File: src/rtl/nw_cell_feeder_if.sv
// Candidate/result handshake between the Needleman-Wunsch cell feeder and the
// Max stage, plus the traceback symbol write port.
interface nw_cell_feeder_if #(
    parameter int SCORE_W = 9,
    parameter int ADDR_W  = 6
);
    logic               value;
    logic [SCORE_W-1:0] diag;
    logic [SCORE_W-1:0] up;
    logic [SCORE_W-1:0] lx;
    logic [SCORE_W-1:0] max;
    logic [2:0]         symbol;
    logic               calculated;
    logic               sym_we;
    logic [ADDR_W-1:0]  sym_addr;
    logic [2:0]         sym_data;

    modport master (
        output value, diag, up, lx, sym_we, sym_addr, sym_data,
        input  max, symbol, calculated
    );

    modport slave (
        input  value, diag, up, lx, sym_we, sym_addr, sym_data,
        output max, symbol, calculated
    );
endinterface

File: src/rtl/nw_cell_feeder.sv
// Needleman-Wunsch cell feeder: walks the N x N score matrix row-major, builds
// the diag/up/left candidates for each cell, hands them to Max, writes Max's
// result back into a one-row score buffer and streams traceback symbols out.
// Optional feature macro: NW_CLAMP_EN -- candidates (and border values)
// saturate to the signed SCORE_W range instead of wrapping.
module nw_cell_feeder #(
    parameter int N        = 8,
    parameter int SCORE_W  = 9,
    parameter int ADDR_W   = 6,
    parameter int MATCH    = 1,
    parameter int MISMATCH = -1,
    parameter int GAP      = -2
) (
    input  logic               clk,
    input  logic               rst_n,
    input  logic               start,
    input  logic [2*N-1:0]     seq_a,
    input  logic [2*N-1:0]     seq_b,
    output logic               busy,
    output logic               done,
    output logic [SCORE_W-1:0] final_score,
    nw_cell_feeder_if.master   bus
);
    localparam int IDX_W = $clog2(N + 1);

    typedef logic signed [SCORE_W-1:0] score_t;
    typedef logic signed [SCORE_W:0]   wide_t;

    typedef enum logic [2:0] {
        ST_IDLE   = 3'd0,
        ST_INIT   = 3'd1,
        ST_ISSUE  = 3'd2,
        ST_WAIT   = 3'd3,
        ST_UPDATE = 3'd4,
        ST_DONE   = 3'd5
    } state_t;

    localparam int SAT_HI = (2 ** (SCORE_W - 1)) - 1;
    localparam int SAT_LO = -(2 ** (SCORE_W - 1));

    // Reduce a signed sum to SCORE_W bits: saturate or two's-complement wrap.
    function automatic score_t fit(input int v);
`ifdef NW_CLAMP_EN
        if (v > SAT_HI) begin
            return score_t'(SAT_HI);
        end else if (v < SAT_LO) begin
            return score_t'(SAT_LO);
        end else begin
            return score_t'(v);
        end
`else
        return score_t'(v);
`endif
    endfunction

    state_t             state_r, state_nxt_s;
    logic [1:0]         base_a_r [0:N];
    logic [1:0]         base_b_r [0:N];
    score_t             row_r    [0:N];
    score_t             dreg_r, left_r;
    logic [IDX_W-1:0]   i_r, j_r;
    logic               busy_r, done_r, value_r, sym_we_r;
    score_t             diag_r, up_r, lx_r, final_r;
    logic [ADDR_W-1:0]  sym_addr_r;
    logic [2:0]         sym_data_r;
    wide_t              diag_sum_s, up_sum_s, lx_sum_s;
    logic               last_s;

    assign last_s       = (i_r == IDX_W'(N)) && (j_r == IDX_W'(N));
    assign busy         = busy_r;
    assign done         = done_r;
    assign final_score  = final_r;
    assign bus.value    = value_r;
    assign bus.diag     = diag_r;
    assign bus.up       = up_r;
    assign bus.lx       = lx_r;
    assign bus.sym_we   = sym_we_r;
    assign bus.sym_addr = sym_addr_r;
    assign bus.sym_data = sym_data_r;

    // Candidate sums for the current cell, one bit wider than a score.
    always_comb begin
        diag_sum_s = wide_t'(dreg_r);
        if (base_a_r[i_r] == base_b_r[j_r]) begin
            diag_sum_s = wide_t'(dreg_r) + wide_t'(MATCH);
        end else begin
            diag_sum_s = wide_t'(dreg_r) + wide_t'(MISMATCH);
        end
        up_sum_s = wide_t'(row_r[j_r]) + wide_t'(GAP);
        lx_sum_s = wide_t'(left_r) + wide_t'(GAP);
    end

    // State register.
    always_ff @(posedge clk or negedge rst_n) begin
        if (!rst_n) begin
            state_r <= ST_IDLE;
        end else begin
            state_r <= state_nxt_s;
        end
    end

    // Next-state logic.
    always_comb begin
        state_nxt_s = state_r;
        case (state_r)
            ST_IDLE: begin
                if (start) begin
                    state_nxt_s = ST_INIT;
                end else begin
                    state_nxt_s = ST_IDLE;
                end
            end
            ST_INIT:  state_nxt_s = ST_ISSUE;
            ST_ISSUE: state_nxt_s = ST_WAIT;
            ST_WAIT: begin
                if (bus.calculated) begin
                    state_nxt_s = ST_UPDATE;
                end else begin
                    state_nxt_s = ST_WAIT;
                end
            end
            ST_UPDATE: begin
                if (last_s) begin
                    state_nxt_s = ST_DONE;
                end else begin
                    state_nxt_s = ST_ISSUE;
                end
            end
            ST_DONE:  state_nxt_s = ST_IDLE;
            default:  state_nxt_s = ST_IDLE;
        endcase
    end

    // Datapath: sequence latch, row buffer, cell indices and registered outputs.
    always_ff @(posedge clk or negedge rst_n) begin
        if (!rst_n) begin
            for (int k = 0; k <= N; k++) begin
                base_a_r[k] <= 2'b00;
                base_b_r[k] <= 2'b00;
                row_r[k]    <= score_t'(0);
            end
            dreg_r     <= score_t'(0);
            left_r     <= score_t'(0);
            i_r        <= IDX_W'(1);
            j_r        <= IDX_W'(1);
            busy_r     <= 1'b0;
            done_r     <= 1'b0;
            value_r    <= 1'b0;
            sym_we_r   <= 1'b0;
            diag_r     <= score_t'(0);
            up_r       <= score_t'(0);
            lx_r       <= score_t'(0);
            final_r    <= score_t'(0);
            sym_addr_r <= {ADDR_W{1'b0}};
            sym_data_r <= 3'b000;
        end else begin
            case (state_r)
                ST_IDLE: begin
                    if (start) begin
                        for (int k = 1; k <= N; k++) begin
                            base_a_r[k] <= seq_a[2*k-2 +: 2];
                            base_b_r[k] <= seq_b[2*k-2 +: 2];
                        end
                        busy_r <= 1'b1;
                    end
                end
                ST_INIT: begin
                    for (int k = 0; k <= N; k++) begin
                        row_r[k] <= fit(k * GAP);
                    end
                    i_r    <= IDX_W'(1);
                    j_r    <= IDX_W'(1);
                    left_r <= fit(GAP);
                    dreg_r <= score_t'(0);
                end
                ST_ISSUE: begin
                    diag_r  <= fit(int'(diag_sum_s));
                    up_r    <= fit(int'(up_sum_s));
                    lx_r    <= fit(int'(lx_sum_s));
                    value_r <= 1'b1;
                end
                ST_WAIT: begin
                    // Candidates hold until Max answers; the answer is folded in here.
                    if (bus.calculated) begin
                        value_r    <= 1'b0;
                        sym_we_r   <= 1'b1;
                        sym_addr_r <= ADDR_W'((int'(i_r) - 1) * N + int'(j_r) - 1);
                        sym_data_r <= bus.symbol;
                        dreg_r     <= row_r[j_r];
                        row_r[j_r] <= bus.max;
                        left_r     <= bus.max;
                        if (last_s) begin
                            final_r <= bus.max;
                        end
                    end
                end
                ST_UPDATE: begin
                    sym_we_r <= 1'b0;
                    if (j_r < IDX_W'(N)) begin
                        j_r <= j_r + IDX_W'(1);
                    end else if (i_r < IDX_W'(N)) begin
                        // New row: diagonal and left neighbours come from column 0.
                        i_r    <= i_r + IDX_W'(1);
                        j_r    <= IDX_W'(1);
                        dreg_r <= fit(int'(i_r) * GAP);
                        left_r <= fit((int'(i_r) + 1) * GAP);
                    end else begin
                        busy_r <= 1'b0;
                        done_r <= 1'b1;
                    end
                end
                ST_DONE: begin
                    done_r <= 1'b0;
                end
                default: begin
                    value_r  <= 1'b0;
                    sym_we_r <= 1'b0;
                    done_r   <= 1'b0;
                end
            endcase
        end
    end
endmodule
File: src/flat_wrapper.sv
// flat-port wrapper written by rule: the top's interface ports become plain ports
module nw_cell_feeder_flat 
#(
    parameter int N        = 8,
    parameter int SCORE_W  = 9,
    parameter int ADDR_W   = 6,
    parameter int MATCH    = 1,
    parameter int MISMATCH = -1,
    parameter int GAP      = -2
)
  (clk, rst_n, start, seq_a, seq_b, busy, done, final_score, bus_value, bus_diag, bus_up, bus_lx, bus_sym_we, bus_sym_addr, bus_sym_data, bus_max, bus_symbol, bus_calculated);
  nw_cell_feeder_if #(.SCORE_W(SCORE_W), .ADDR_W(ADDR_W)) bus_i ();
  input  logic clk;
  input  logic rst_n;
  input  logic start;
  input  logic [2*N-1:0] seq_a;
  input  logic [2*N-1:0] seq_b;
  output logic busy;
  output logic done;
  output logic [SCORE_W-1:0] final_score;
  output wire logic [$bits(bus_i.value)-1:0] bus_value;
  output wire logic [$bits(bus_i.diag)-1:0] bus_diag;
  output wire logic [$bits(bus_i.up)-1:0] bus_up;
  output wire logic [$bits(bus_i.lx)-1:0] bus_lx;
  output wire logic [$bits(bus_i.sym_we)-1:0] bus_sym_we;
  output wire logic [$bits(bus_i.sym_addr)-1:0] bus_sym_addr;
  output wire logic [$bits(bus_i.sym_data)-1:0] bus_sym_data;
  input wire logic [$bits(bus_i.max)-1:0] bus_max;
  input wire logic [$bits(bus_i.symbol)-1:0] bus_symbol;
  input wire logic [$bits(bus_i.calculated)-1:0] bus_calculated;
  assign bus_value = bus_i.value;
  assign bus_diag = bus_i.diag;
  assign bus_up = bus_i.up;
  assign bus_lx = bus_i.lx;
  assign bus_sym_we = bus_i.sym_we;
  assign bus_sym_addr = bus_i.sym_addr;
  assign bus_sym_data = bus_i.sym_data;
  assign bus_i.max = bus_max;
  assign bus_i.symbol = bus_symbol;
  assign bus_i.calculated = bus_calculated;
  nw_cell_feeder #(.N(N), .SCORE_W(SCORE_W), .ADDR_W(ADDR_W), .MATCH(MATCH), .MISMATCH(MISMATCH), .GAP(GAP)) u_core (.clk(clk), .rst_n(rst_n), .start(start), .seq_a(seq_a), .seq_b(seq_b), .busy(busy), .done(done), .final_score(final_score), .bus(bus_i));
endmodule
File: config.mk
export PLATFORM = ihp-sg13g2
export DESIGN_NAME = nw_cell_feeder_flat
export DESIGN_NICKNAME = d
export VERILOG_FILES = /design/src/rtl/nw_cell_feeder_if.sv /design/src/rtl/nw_cell_feeder.sv /design/src/flat_wrapper.sv
export SDC_FILE = /design/constraint.sdc
export NUM_CORES = 1
export LEC_CHECK = 0
export BUFFER_PORTS_ARGS = -buffer_cell sg13g2_buf_2
export CORE_MARGIN = 20
export CORE_UTILIZATION = 53
export CTS_BUF_LIST = sg13g2_buf_16
export CTS_CLUSTER_SIZE = 8
export DETAILED_ROUTE_END_ITERATION = 12
export PLACE_DENSITY_LB_ADDON = 0.3
export SYNTH_ARGS = -nofsm -noshare
export SYNTH_HDL_FRONTEND = slang
export SYNTH_SLANG_ARGS = --single-unit
File: constraint.sdc
create_clock -name clk -period 1.5 [get_ports clk]
set_input_delay 0.075 -clock clk [delete_from_list [all_inputs] [get_ports clk]]
set_output_delay 0.075 -clock clk [all_outputs]
set_load 0.03 [all_outputs]
==> impl_metrics.ini <==
[yosys]
synth_compound_area_share_pct = 12.7
yosys.area.top_type = dfrbpq_1
synth.cells.most_frequent = 191 x dfrbpq_1, 154 x o21ai_1, 81 x nand2_1
synth.most_common_cell = dfrbpq_1
syn_inst = 873
synth_area_leaders = dfrbpq_1 56%, o21ai_1 8.3%, mux2_1 7.6%
synth_warnings = 1
synthMuxAreaShare_pct = 12.1
ys_types = 33
syn_nets = 921
synthSimpleGateAreaFrac_pct = 12.0
synth_comb_area_leader = compound AO/OA/AOI/OAI gates
yosysTopAreaCellShare_pct = 55.9
synth-xor-area-share_pct = 2.25
seq_area_frac_synth_pct = 55.9
syn_area_per_cell_sq_um = 19.2
syn_area_sq_um = 16700
ys.flop_type = dfrbpq_1
synth_seq_cells = 191

[sta]
setup_tns_ns = -2.07
hold_viol = 0
finalClockSkew_ns = 0.00422
final.period_utilization_pct = 115
setup_slack_ns = -0.225
max_clock_freq_mhz = 580
worst_pin_slew_ns = 0.360
slew_headroom_pct = 85.6
drv_fanout = 1
period_needed_ns = 1.72
rsz0062_at_grt = true
setup-violations-final = 13
timing.final.max_slew_violations = 0

[clocking]
cts-buffers-inserted = 49
cts.sinks = 191
clk_path_buf_depth = 3
path_clk_slew_ns = 0.02
cts-root-buf = buf_16
h-tree-depth = 5
cts_tree = done
clk_latency_ns = 0.29

[layout]
finalCoreUtilization_pct = 70.0
antenna_cells = 0
stdcell_count = 1170
n_fill_cell = 1345
syn2layout_area_growth_pct = 29.0
drive_gt1_share_pct = 18.3
nNetsFinal = 1218

[setup_path]
rrSetupSlack_ns = -0.22
setup.worst_path.end_class = flip-flop
reg2reg_depth = 9
required_ns = 1.66
critPathMaxFanout = 8
start_kind = flip-flop
crit_arrival_ns = 1.88
worstSetupPathType = flip-flop to flip-flop

[power_and_ir_drop]
p_leak_nw = 776
p_per_area_nw_per_um2 = 994
vdd_ir_drop_max_mv = 25.0
power_mw = 21.5

[global_routing]
gr-usage-all-layers_pct = 9.64
grt_pass1_wl_microns = 53500
grt_pass1_vias = 7789
grt_max_degree = 17
antenna_found_initial = 0
overflow = 0

[floorplan]
die_x_microns = 218
core_region_area_sq_um = 30900
start_util_pct = 54.2
rows = 46
die_height_microns = 218
taps = 0
io_pins = 97
dieArea_sq_um = 47400

[min_path]
hold_class = input port to flip-flop
hold_depth = 3

[route]
drt-initial-drc-count = 393
dr_total_vias = 7448
ant_nets = 0
viasPerCell = 6.37
drc = 0
first_pass_iters = 4
drt_wl_total_microns = 34400
avgRoutedWirePerCell_microns = 29.4

[place]
gp_congestion = 0.519
placed_cells = 1068
portBuffers = 96
dp_hpwl_microns = 25600
place_ws_ns = -0.221

[status]
violations = fanout limit, setup timing
status = finished, violations left

[flow_run]
max_cap_violations = 0
==> cell usage in the layout, fill, tap and decap left out, types with 24 or more instances in the layout <==
| cell | instances |
|---|---|
| dfrbpq_1 | 189 |
| o21ai_1 | 154 |
| buf_1 | 133 |
| buf_2 | 127 |
| nand2_1 | 79 |
| mux2_1 | 70 |
| buf_16 | 50 |
| dlygate4sd3_1 | 44 |
| nand3_1 | 41 |
| nor2_1 | 37 |
| a21oi_1 | 37 |
| nor3_1 | 24 |
==> cell families (layout without fill, tap and decap cells) <==
group                     Yosys count  count (layout)
AOI/OAI and AO/OA                 224             224
xor gates and xnor gates           26              26
buffers and inverters             102             399
DFF                               191             191
muxes                              90              90
and+or+nand+nor                   240             240
==> registers in the layout, summed over array words and instances, names as in the netlist <==
register	flops
u_core.bus.up	9
u_core.row_r	81
u_core.done	1
u_core.left_r	9
u_core.i_r	4
u_core.bus.sym_addr	6
u_core.bus.sym_we	1
u_core.dreg_r	9
u_core.bus.lx	9
u_core.final_score	9
u_core.j_r	4
u_core.base_a_r	16
u_core.state_r	3
u_core.base_b_r	16
u_core.bus.value	1
u_core.bus.diag	9
u_core.bus.sym_data	3
u_core.busy	1
==> through the flow <==
step / area, sq um / hold WS [ns]
detailed placement: 18500 / 0.265
CTS: 21500 / 0.000120
floorplan: 16800 / 0.172
global route: 21600 / 0.00330
finish: 21600 / 0.0159
global placement: 18500 / 0.264
==> cell type report <==
cell class,instances,area [sq um],share of cell area [%]
timing repair buffer,329,3340,15.5
inverter,19,105,0.487
multi-input combinational,580,6570,30.4
clock buffer,49,2220,10.3
clock inverter,2,10.9,0.0504
sequential,191,9360,43.3
==> path summary, 6_finish.rpt <==
| kind | end | startpoint |
|---|---|---|
| max | u_core.bus.diag[8] | u_core.j_r[0] |
| min | u_core.busy | start |
| max reg2reg | u_core.bus.diag[8] | u_core.j_r[0] |
| min reg2reg | u_core.bus.lx[8] | u_core.bus.lx[8] |
| max in group asynchronous | u_core.row_r[62] | rst_n |
| min in group asynchronous | u_core.base_b_r[6] | rst_n |
==> power by group <==
part | switching (mW) | total [mW] | internal, mW
Sequential | 0.644 | 9.41 | 8.77
Clock | 1.82 | 6.55 | 4.73
Combinational | 2.94 | 5.51 | 2.57
Total | 5.40 | 21.5 | 16.1
==> routing by layer <==
layer / global-route usage (%) / wire (microns)
Metal2: 23.0 / 17300
Metal3: 16.2 / 16000
Metal4: 0.167 / 1120
Metal5: 0 / 0
==> critical path, cell delays in order, from the launching register on <==
cell and delay, ns:
dfrbpq_2 0.25, mux4_1 0.26, nand2_2 0.04, nand4_1 0.22, a21o_1 0.19, a22oi_1 0.16, buf_8 0.14, mux2_1 0.16
xor2_1 0.10, o21ai_1 0.08
==> what timing repair did <==
action | CTS | global route
endpoints found under the hold margin | 49 | 0
pin swaps | 2 | 8
setup endpoints to repair | 33 | 56
cloned | 0 | 0
setup buffers | 3 | 4
gates resized for setup | 4 | 16
hold buffers | 44 | 0
Note: power is estimated with default switching activity, not from simulation.
